File: src/rtl/multiplier_shift_add_if.sv
// Start/ready/done bus for the shift-add multiplier.
// Carries operands, dividend reference, handshake and result/match outputs.
interface multiplier_shift_add_if #(
    parameter int WIDTH = 8
);
    logic               start;
    logic [WIDTH-1:0]   quotient_in;
    logic [WIDTH-1:0]   divisor_in;
    logic [WIDTH-1:0]   remainder_in;
    logic [2*WIDTH-1:0] dividend_ref;
    logic               ready;
    logic               done;
    logic [2*WIDTH-1:0] product;
    logic               match;

    modport master (
        output start, quotient_in, divisor_in, remainder_in, dividend_ref,
        input  ready, done, product, match
    );

    modport slave (
        input  start, quotient_in, divisor_in, remainder_in, dividend_ref,
        output ready, done, product, match
    );
endinterface

File: src/rtl/multiplier_shift_add.sv
// Sequential shift-add multiplier: product = A*B + R, one partial product per clock.
// Ports: clk, rst_n (sync, active-low), bus (slave: start/operands in, ready/done/product/match out).
module multiplier_shift_add #(
    parameter int WIDTH = 8
) (
    input  logic                   clk,
    input  logic                   rst_n,
    multiplier_shift_add_if.slave  bus
);
    localparam int CW = (WIDTH > 1) ? $clog2(WIDTH) : 1;

    typedef enum logic [1:0] {
        IDLE = 2'd0,
        BUSY = 2'd1,
        DONE = 2'd2
    } state_t;

    state_t             state;
    state_t             state_n;
    logic [WIDTH-1:0]   a_reg;
    logic [WIDTH-1:0]   b_reg;
    logic [2*WIDTH-1:0] ref_reg;
    logic [2*WIDTH-1:0] acc;
    logic [CW-1:0]      count;
    logic [2*WIDTH-1:0] product;
    logic               match;

    logic               last;
    logic [2*WIDTH-1:0] addend;
    logic [2*WIDTH-1:0] acc_next;

    assign last     = (count == CW'(WIDTH - 1));
    // Partial product for the multiplier bit scanned this cycle.
    assign addend   = b_reg[count] ? ({{WIDTH{1'b0}}, a_reg} << count) : '0;
    // A*B + R <= 2^(2W) - 2^W, so a 2W-bit sum never overflows.
    assign acc_next = acc + addend;

    always_ff @(posedge clk) begin
        if (!rst_n) begin
            state <= IDLE;
        end else begin
            state <= state_n;
        end
    end

    always_comb begin
        state_n = state;
        unique case (state)
            IDLE:    if (bus.start) state_n = BUSY;
            BUSY:    if (last) state_n = DONE;
            DONE:    state_n = IDLE;
            default: state_n = IDLE;
        endcase
    end

    always_ff @(posedge clk) begin
        if (!rst_n) begin
            a_reg   <= '0;
            b_reg   <= '0;
            ref_reg <= '0;
            acc     <= '0;
            count   <= '0;
            product <= '0;
            match   <= 1'b0;
        end else begin
            unique case (state)
                IDLE: begin
                    if (bus.start) begin
                        a_reg   <= bus.quotient_in;
                        b_reg   <= bus.divisor_in;
                        ref_reg <= bus.dividend_ref;
                        acc     <= {{WIDTH{1'b0}}, bus.remainder_in};
                        count   <= '0;
                    end
                end
                BUSY: begin
                    acc <= acc_next;
                    // Counter holds on the last iteration; only acceptance reloads it.
                    if (last) begin
                        product <= acc_next;
                        match   <= (acc_next == ref_reg);
                    end else begin
                        count <= count + 1'b1;
                    end
                end
                default: ;
            endcase
        end
    end

    assign bus.ready   = (state == IDLE);
    assign bus.done    = (state == DONE);
    assign bus.product = product;
    assign bus.match   = match;
endmodule

File: src/flat_wrapper.sv
// flat-port wrapper written by rule: the top's interface ports become plain ports
module multiplier_shift_add_flat 
#(
    parameter int WIDTH = 8
)
  (clk, rst_n, bus_start, bus_quotient_in, bus_divisor_in, bus_remainder_in, bus_dividend_ref, bus_ready, bus_done, bus_product, bus_match);
  multiplier_shift_add_if #(.WIDTH(WIDTH)) bus_i ();
  input  logic clk;
  input  logic rst_n;
  input wire logic [$bits(bus_i.start)-1:0] bus_start;
  input wire logic [$bits(bus_i.quotient_in)-1:0] bus_quotient_in;
  input wire logic [$bits(bus_i.divisor_in)-1:0] bus_divisor_in;
  input wire logic [$bits(bus_i.remainder_in)-1:0] bus_remainder_in;
  input wire logic [$bits(bus_i.dividend_ref)-1:0] bus_dividend_ref;
  output wire logic [$bits(bus_i.ready)-1:0] bus_ready;
  output wire logic [$bits(bus_i.done)-1:0] bus_done;
  output wire logic [$bits(bus_i.product)-1:0] bus_product;
  output wire logic [$bits(bus_i.match)-1:0] bus_match;
  assign bus_i.start = bus_start;
  assign bus_i.quotient_in = bus_quotient_in;
  assign bus_i.divisor_in = bus_divisor_in;
  assign bus_i.remainder_in = bus_remainder_in;
  assign bus_i.dividend_ref = bus_dividend_ref;
  assign bus_ready = bus_i.ready;
  assign bus_done = bus_i.done;
  assign bus_product = bus_i.product;
  assign bus_match = bus_i.match;
  multiplier_shift_add #(.WIDTH(WIDTH)) u_core (.clk(clk), .rst_n(rst_n), .bus(bus_i));
endmodule
File: config.mk
export PLATFORM = asap7
export DESIGN_NAME = multiplier_shift_add_flat
export DESIGN_NICKNAME = d
export VERILOG_FILES = /design/src/rtl/multiplier_shift_add_if.sv /design/src/rtl/multiplier_shift_add.sv /design/src/flat_wrapper.sv
export SDC_FILE = /design/constraint.sdc
export NUM_CORES = 1
export LEC_CHECK = 0
export ABC_AREA = 1
export BUFFER_PORTS_ARGS = -buffer_cell BUFx3_ASAP7_75t_R
export CORE_MARGIN = 2.5
export CORE_UTILIZATION = 55
export CORNER = TC
export CTS_BUF_LIST = BUFx16f_ASAP7_75t_R
export DETAILED_ROUTE_END_ITERATION = 10
export GPL_ROUTABILITY_DRIVEN = 0
export PLACE_DENSITY = 0.76
export SYNTH_ARGS = -nofsm -noshare
export SYNTH_HDL_FRONTEND = slang
export SYNTH_SLANG_ARGS = --single-unit
export TNS_END_PERCENT = 10
File: constraint.sdc
# times in ps, capacitances in fF
create_clock -name clk -period 430 [get_ports clk]
set_clock_uncertainty 20 [all_clocks]
set_input_delay 0 -clock clk [delete_from_list [all_inputs] [get_ports clk]]
set_output_delay 0 -clock clk [all_outputs]
set_load 5 [all_outputs]
File: asap7_excerpts/config.mk
# Some lines of asap7/config.mk
# A value set with ?= is a default, which the design's own settings replace.
export DONT_USE_CELLS          = *x1p*_ASAP7* *xp*_ASAP7*
export DONT_USE_CELLS          += SDF* ICG*
export IO_PLACER_H             ?= M4
export IO_PLACER_V             ?= M5
export PLACE_DENSITY ?= 0.60
export MIN_ROUTING_LAYER       ?= M2
export MIN_CLK_ROUTING_LAYER   ?= M4
export MAX_ROUTING_LAYER       ?= M7
File: asap7_excerpts/tech.lef
# Some lines of asap7/lef/asap7_tech_1x_201209.lef
LAYER M1
  TYPE ROUTING ;
  DIRECTION VERTICAL ;
  PITCH 0.036 ;
  WIDTH 0.018 ;
END M1
LAYER M2
  TYPE ROUTING ;
  DIRECTION HORIZONTAL ;
  WIDTH 0.018 ;
  PITCH 0.045 0.036 ;
END M2
LAYER M3
  TYPE ROUTING ;
  DIRECTION VERTICAL ;
  PITCH 0.036 ;
  WIDTH 0.018 ;
END M3
LAYER M4
  TYPE ROUTING ;
  DIRECTION HORIZONTAL ;
  PITCH 0.048 ;
  WIDTH 0.024 ;
END M4
LAYER M5
  TYPE ROUTING ;
  DIRECTION VERTICAL ;
  PITCH 0.048 ;
  WIDTH 0.024 ;
END M5
LAYER M6
  TYPE ROUTING ;
  DIRECTION HORIZONTAL ;
  PITCH 0.064 ;
  WIDTH 0.032 ;
END M6
LAYER M7
  TYPE ROUTING ;
  DIRECTION VERTICAL ;
  PITCH 0.064 ;
  WIDTH 0.032 ;
  TYPE ROUTING ;
  DIRECTION VERTICAL ;
END M7
# Some lines of asap7/lef/asap7sc7p5t_28_R_1x_220121a.lef
SITE asap7sc7p5t
  CLASS CORE ;
  SIZE 0.054 BY 0.270 ;
END asap7sc7p5t
File: asap7_excerpts/setRC.tcl
# Some lines of asap7/setRC.tcl
# kohm/um and fF/um, for estimates until the routed wires are extracted.
set_layer_rc -layer M2 -resistance 4.62311E-02 -capacitance 1.84542E-01
set_layer_rc -layer M3 -resistance 3.63251E-02 -capacitance 1.53955E-01
set_layer_rc -layer M4 -resistance 2.03083E-02 -capacitance 1.89434E-01
set_layer_rc -layer M5 -resistance 1.93005E-02 -capacitance 1.71593E-01
set_layer_rc -layer M6 -resistance 1.18619E-02 -capacitance 1.76146E-01
set_layer_rc -layer M7 -resistance 1.25311E-02 -capacitance 1.47030E-01
set_wire_rc -signal -resistance 3.23151E-02 -capacitance 1.73323E-01
set_wire_rc -clock -resistance 5.13971E-02 -capacitance 1.44549E-01
File: asap7_excerpts/cells.lib
/* An excerpt, not the whole library; the values are those that the flow read. Cells: for some kinds
   of gate, the type with the most total area after synthesis. Some cells of the worst setup path
   after synthesis are included. Some of that path's arcs have their delay table, in full. All files
   have the units and conditions of the first. Everything else is left out. */
/* asap7/lib/NLDM/asap7sc7p5t_AO_RVT_TT_nldm_211120.lib.gz */
library (asap7sc7p5t_AO_RVT_TT_nldm_211120) {
  delay_model : table_lookup;
  capacitive_load_unit (1,ff);
  leakage_power_unit : "1pW";
  time_unit : "1ps";
  voltage_unit : "1V";
  input_threshold_pct_fall : 50;
  input_threshold_pct_rise : 50;
  nom_temperature : 25;
  nom_voltage : 0.7;
  output_threshold_pct_fall : 50;
  output_threshold_pct_rise : 50;
  slew_lower_threshold_pct_fall : 10;
  slew_lower_threshold_pct_rise : 10;
  slew_upper_threshold_pct_fall : 90;
  slew_upper_threshold_pct_rise : 90;
  operating_conditions (PVT_0P7V_25C) {
    process : 1;
    temperature : 25;
    voltage : 0.7;
  }
  lu_table_template (delay_template_7x7_x1) {
    variable_1 : input_net_transition;
    variable_2 : total_output_net_capacitance;
  }
  cell (AOI21x1_ASAP7_75t_R) {
    area : 0.11664;
    leakage_power () {
      value : 126.959;
    }
    pin (Y) {
      direction : output;
      function : "(!A1 * !B) + (!A2 * !B)";
      max_capacitance : 23.04;
      timing () {
        related_pin : "A2";
        timing_sense : negative_unate;
        timing_type : combinational;
        cell_rise (delay_template_7x7_x1) {
          index_1 ("5, 10, 20, 40, 80, 160, 320");
          index_2 ("0.36, 0.72, 1.44, 2.88, 5.76, 11.52, 23.04");
          values ( \
            "8.81627, 10.2534, 13.0825, 18.6841, 29.846, 52.1161, 96.6249", \
            "10.205, 11.6247, 14.4887, 20.0967, 31.2791, 53.5571, 98.0454", \
            "12.4691, 14.1163, 17.1697, 22.8172, 33.9947, 56.2696, 100.784", \
            "15.6743, 17.6764, 21.3561, 27.8388, 39.3208, 61.6117, 106.311", \
            "20.0445, 22.7222, 27.3163, 35.4464, 48.9634, 72.4076, 117.14", \
            "26.1347, 29.6034, 35.6474, 46.218, 63.007, 91.2883, 138.723", \
            "35.3782, 39.8761, 47.9934, 61.3944, 83.2175, 118.549, 175.997" \
          );
        }
      }
    }
    pin (A1) {
      direction : input;
      capacitance : 1.11252;
      rise_capacitance : 1.09883;
      fall_capacitance : 1.11252;
    }
    pin (A2) {
      direction : input;
      capacitance : 0.963289;
      rise_capacitance : 0.963289;
      fall_capacitance : 0.962465;
    }
    pin (B) {
      direction : input;
      capacitance : 1.13437;
      rise_capacitance : 1.13437;
      fall_capacitance : 1.1324;
    }
  }
}
/* asap7/lib/NLDM/asap7sc7p5t_SEQ_RVT_TT_nldm_220123.lib */
library (asap7sc7p5t_SEQ_RVT_TT_nldm_220123) {
  lu_table_template (delay_template_7x7) {
    variable_1 : input_net_transition;
    variable_2 : total_output_net_capacitance;
  }
  cell (DFFHQNx1_ASAP7_75t_R) {
    area : 0.2916;
    leakage_power () {
      value : 229.737;
    }
    pin (QN) {
      direction : output;
      function : "IQN";
      max_capacitance : 46.08;
      timing () {
        related_pin : "CLK";
        timing_sense : non_unate;
        timing_type : rising_edge;
        cell_fall (delay_template_7x7) {
          index_1 ("5, 10, 20, 40, 80, 160, 320");
          index_2 ("0.72, 1.44, 2.88, 5.76, 11.52, 23.04, 46.08");
          values ( \
            "45.3965, 50.6291, 58.9449, 71.3712, 92.0028, 130.155, 205.035", \
            "47.1353, 52.3665, 60.6831, 73.1098, 93.7363, 131.906, 206.78", \
            "50.4067, 55.6394, 63.9543, 76.3841, 97.0178, 135.181, 210.049", \
            "56.0443, 61.2689, 69.5821, 82.014, 102.663, 140.816, 215.688", \
            "63.7522, 69.0054, 77.3232, 89.7627, 110.403, 148.556, 223.446", \
            "74.2208, 79.4393, 87.7537, 100.194, 120.85, 159.017, 233.905", \
            "88.24, 93.4425, 101.744, 114.199, 134.848, 173.039, 247.907" \
          );
        }
      }
    }
    pin (CLK) {
      direction : input;
      capacitance : 0.474736;
      rise_capacitance : 0.474467;
      fall_capacitance : 0.474736;
    }
    pin (D) {
      direction : input;
      capacitance : 0.558822;
      rise_capacitance : 0.558822;
      fall_capacitance : 0.555706;
    }
    ff (IQN,IQNN) {
      clocked_on : "CLK";
      next_state : "!D";
    }
  }
}
/* asap7/lib/NLDM/asap7sc7p5t_SIMPLE_RVT_TT_nldm_211120.lib.gz */
library (asap7sc7p5t_SIMPLE_RVT_TT_nldm_211120) {
  cell (NOR2x1_ASAP7_75t_R) {
    area : 0.08748;
    leakage_power () {
      value : 82.0628;
    }
    pin (Y) {
      direction : output;
      function : "(!A * !B)";
      max_capacitance : 46.08;
    }
    pin (A) {
      direction : input;
      capacitance : 1.00136;
      rise_capacitance : 0.963743;
      fall_capacitance : 1.00136;
    }
    pin (B) {
      direction : input;
      capacitance : 1.01718;
      rise_capacitance : 1.01718;
      fall_capacitance : 1.01471;
    }
  }
}
# Cells and area after synthesis, for the excerpt's cell types
[synth_cell_usage]
columns = ["cell_type", "count", "total_area_um2"]
rows = [
  ["DFFHQNx1", 70, 20.412],
  ["AOI21x1", 90, 10.498],
  ["NOR2x1", 96, 8.398],
  ["other types (29)", 514, 48.012],
  ["all cells", 770, 87.320],
]

# Slew, load and delay along the worst setup path after synthesis
# Ideal clock, no wire load.
[synth_launch]
path_type = "register -> register"
launch_clock_arrival_ps = 0.0
[synth_arcs]
columns = ["cell_type", "arc", "edge_in_out", "input_slew_ps", "fanout", "load_fF", "arc_delay_ps", "t_out_ps"]
rows = [
  ["DFFHQNx1", "CLK->QN", "rise->fall", 0.0, 1, 1.20, 47.2, 47.2],
  ["BUFx6f", "A->Y", "fall->fall", 22.9, 7, 9.28, 26.7, 73.9],
  ["BUFx12f", "A->Y", "fall->fall", 15.4, 10, 11.06, 22.2, 96.0],
  ["AND2x4", "B->Y", "fall->fall", 12.0, 1, 1.93, 19.7, 115.7],
  ["NOR2x2", "A->Y", "fall->rise", 9.0, 1, 1.11, 10.0, 125.7],
  ["OAI21x1", "A1->Y", "rise->fall", 13.2, 7, 7.12, 28.1, 153.8],
  ["NAND2x2", "A->Y", "fall->rise", 51.1, 3, 4.32, 31.6, 185.4],
  ["BUFx12f", "A->Y", "rise->rise", 34.8, 10, 12.47, 26.8, 212.2],
  ["AOI21x1", "A1->Y", "rise->fall", 15.4, 3, 3.33, 19.0, 231.1],
  ["INVx2", "A->Y", "fall->rise", 27.4, 2, 2.24, 14.9, 246.0],
  ["OAI21x1", "B->Y", "rise->fall", 16.8, 2, 3.14, 19.1, 265.0],
  ["NAND2x2", "B->Y", "fall->rise", 27.3, 2, 2.33, 17.5, 282.5],
  ["INVx2", "A->Y", "rise->fall", 21.4, 1, 1.11, 9.0, 291.6],
  ["AOI21x1", "A1->Y", "fall->rise", 9.1, 8, 7.34, 36.9, 328.4],
  ["AOI21x1", "A2->Y", "rise->fall", 70.9, 2, 2.03, 23.0, 351.4],
  ["NOR2x1", "B->Y", "fall->rise", 27.2, 2, 2.08, 20.3, 371.7],
  ["OAI21x1", "A1->Y", "rise->fall", 26.3, 1, 0.95, 12.1, 383.8],
  ["NAND2x1", "A->Y", "fall->rise", 16.1, 1, 0.99, 15.5, 399.3],
  ["NAND2x1", "A->Y", "rise->fall", 17.0, 1, 1.00, 11.0, 410.3],
  ["NOR2x1", "A->Y", "fall->rise", 11.8, 1, 0.99, 12.6, 422.9],
  ["NAND2x1", "A->Y", "rise->fall", 14.2, 1, 0.96, 10.3, 433.3],
  ["AOI21x1", "A2->Y", "fall->rise", 12.2, 1, 0.56, 11.5, 444.8],
]
[synth_path_end]
arrival_time_ps = 444.8
t_required_ps = 388.5
slack_ps = -56.3

==> results.json <==
{
  "n_fill_cell": 652,
  "fin_ws_ps": -63.88,
  "syn_to_final_growth_pct": 40.37,
  "diodes": 0,
  "drt_iter0_markers": 68,
  "critical_path_class": "reg2reg",
  "wl_m4_um": 285,
  "die_area_um2": 309.8,
  "power.density_nw_per_um2": 5783,
  "startpoint": "u_core.count[0]$_SDFFE_PN0P_",
  "path_clk_slew_ps": 12,
  "required_ps": 444,
  "drc_errors": 0,
  "worstPathMaxFanout": 8,
  "die_x_um": 17.60,
  "firstDrtPassIters": 3,
  "ff_latch_area_um2": 20.41,
  "rsz0062_at_grt": "yes",
  "finalWirelength_um": 2343,
  "io_buffer_count": 61,
  "numCtsBuffers": 9,
  "cp.arrival_ps": 508,
  "yosysSeqAreaShare": 0.2338,
  "ys_ff_latch": 70,
  "async_flop_share": 0,
  "ys.flop_type": "DFFHQNx1",
  "core_um2": 152.2,
  "dr_total_vias": 7915,
  "ant_nets": 0,
  "wire_per_inst_um": 1.971,
  "htreeDepth": 3,
  "syn-cell-area_um2": 87.32,
  "via_per_inst": 6.657,
  "max_freq_mhz": 2025,
  "synth.yosys.warnings": 1,
  "grt_pass1_wl_um": 3659,
  "drv_slew": 0,
  "initial_utilization": 0.5737,
  "fp-row-count": 45,
  "hold_viol": 0,
  "multi_input_comb_area_um2": 60.04,
  "fin_nets": 1138,
  "ios": 62,
  "cts_root_buffer": "BUFx16f",
  "endpoint_kind": "flip-flop",
  "die_height_um": 17.60,
  "drt-m2-wl_um": 723,
  "setup_viol": 20,
  "vdd.ir_drop.worst_uv": 2476,
  "clkSinkCount": 70,
  "grt_pass1_vias": 7665,
  "total_power_uw": 708.8,
  "relSlewSlack": 0.5697,
  "worstMarginPinSlew_ps": 137.7,
  "reg2reg_from": "u_core.count[0]$_SDFFE_PN0P_",
  "drv_cap": 0,
  "status": "finished, violations left",
  "layout_min_cycle_time_ps": 493.9,
  "power.leakage_uw": 0.1304,
  "grt_overflow_total": 0,
  "min_path_type": "in2reg",
  "synth_nets": 813,
  "track_usage": 0.09100,
  "syn_inst": 770,
  "cts_tree": "done",
  "syn_area_per_cell_um2": 0.1134,
  "critPathLaunchType": "flip-flop",
  "wl_m3_um": 1251,
  "dpl.hpwl_um": 1714,
  "period_share": 1.149,
  "holdCritStartpoint": "rst_n",
  "place_ws_ps": -61.68,
  "cts_buffer_depth": 2,
  "insertion_delay_ps": 50,
  "synth_cell_type_count": 32,
  "violations": "setup timing",
  "grt_max_degree": 53,
  "final_layout_size_suffix_gt1_frac": 0.4677
}
cell usage after synthesis (5+ instances only):
library cell,count,area share
NOR2x1,96,0.096
BUFx2,23,0.019
DFFHQNx1,70,0.23
AO21x1,31,0.031
NAND3x1,18,0.033
AO32x1,7,0.0094
AND3x1,9,0.0090
AOI21x1,90,0.12
AND2x2,24,0.024
NAND2x2,5,0.0083
OA21x2,71,0.083
NOR3x1,19,0.035
XOR2x2,6,0.011
NAND2x1,81,0.081
OAI21x1,68,0.091
INVx1,115,0.058
BUFx3,5,0.0050
AOI211x1,5,0.010
routing by layer:
metal | vias up | part of all wire | GRT usage
M7 | - | 0 | 0
M6 | 0 | 0 | 0
M5 | 0 | 0.035 | 0.02561
M4 | 64 | 0.12 | 0.02822
M3 | 492 | 0.53 | 0.2021
M2 | 4205 | 0.31 | 0.1807
M1 | 3154 | - | -
final timing paths:
| kind | to | slack, ps | cells past startpoint |
|---|---|---|---|
| worst max-delay path | u_core.acc[11]$_SDFFE_PN0P_ | -64 | 20 |
| worst min-delay path | u_core.acc[5]$_SDFFE_PN0P_ | 4 | 2 |
| worst max register to register | u_core.acc[11]$_SDFFE_PN0P_ | -64 | 20 |
| worst min register to register | u_core.bus.product[4]$_SDFFE_PN0P_ | 47 | 2 |
cell type report:
class | count | area share
Multi-Input combinational cell | 546 | 0.4898
Clock inverter | 5 | 0.003212
Sequential cell | 70 | 0.1665
Timing Repair Buffer | 349 | 0.2481
Tap cell | 90 | 0.02141
Clock buffer | 10 | 0.02617
Inverter | 119 | 0.04472
timing repair:
action / CTS / global route
endpoints found under the setup margin: 21 / 22
hold buffers: 112 / 0
resized for setup: 21 / 31
pin swaps: 12 / 45
gates cloned: 1 / 0
hold endpoints to repair: 39 / 0
setup buffers: 2 / 14
layout by cell type, fill, tap and decap left out, types with 2 or more instances in the layout:
master and count:
NAND2x1 73, AOI211x1 5, NAND3x1 14, AND2x4 3, BUFx3 212, AO21x1 30
INVx3 2, OA211x2 4, BUFx16f 10, DFFHQNx1 70, OR3x1 3, AND3x1 8
AND2x2 22, XOR2x2 6, NAND2x2 13, AOI21x1 90, BUFx6f 22, INVx2 12
OA21x2 71, BUFx2 112, INVx1 107, AO32x1 7, BUFx4f 2, NAND3x2 5
INVx5 2, OAI21x1 68, NOR3x2 2, NOR3x1 17, NOR2x2 9, NOR2x1 90
logic make-up (layout without fill, tap and decap cells):
logic type / Yosys count / after routing / share of synthesized area
flip-flops: 70 / 70 / 0.2338
buffers and inverters: 154 / 483 / 0.09985
XOR/XNOR: 7 / 7 / 0.01302
AND/OR/NAND/NOR: 262 / 262 / 0.3021
AO/OA/AOI/OAI: 277 / 277 / 0.3513
worst max-delay path: stages, from the launching register on:
cell and delay, ps:
DFFHQNx1 57, BUFx6f 27, BUFx6f 21, NOR2x1 11
OAI21x1 18, AOI21x1 21, NOR2x2 31, BUFx6f 27
NOR3x2 15, OAI21x1 21, BUFx3 23, NAND2x2 10
INVx2 10, AOI21x1 11, BUFx6f 24, AOI21x1 20
NOR2x1 19, BUFx3 22, NOR2x1 14, AO32x1 27
AND2x2 21
per-stage QoR:
| stage | instance area, µm² | hold slack, ps | utilization | TNS [ps] | instances |
|---|---|---|---|---|---|
| floorplan | 87.32 | -9.161 | - | -346.3 | 770 |
| CTS | 119.8 | 1.697 | 0.7873 | -521.4 | 1175 |
| global placement | 106.6 | 5.967 | 0.7006 | -506.0 | 1045 |
| detailed placement | 106.6 | 6.062 | 0.7006 | -732.1 | 1045 |
| global route | 122.6 | 3.152 | 0.8053 | -1050 | 1189 |
| finish | 122.6 | 3.845 | 0.8053 | -727.6 | 1189 |
report_power, final:
group / switching, µW / total, µW / leakage (µW) / internal, µW
Combinational: 120 / 235 / 0.109 / 114
Sequential: 10.0 / 218 / 0.0156 / 208
Clock: 92.3 / 256 / 0.00555 / 164
Note: power is estimated with default switching activity, not from simulation.
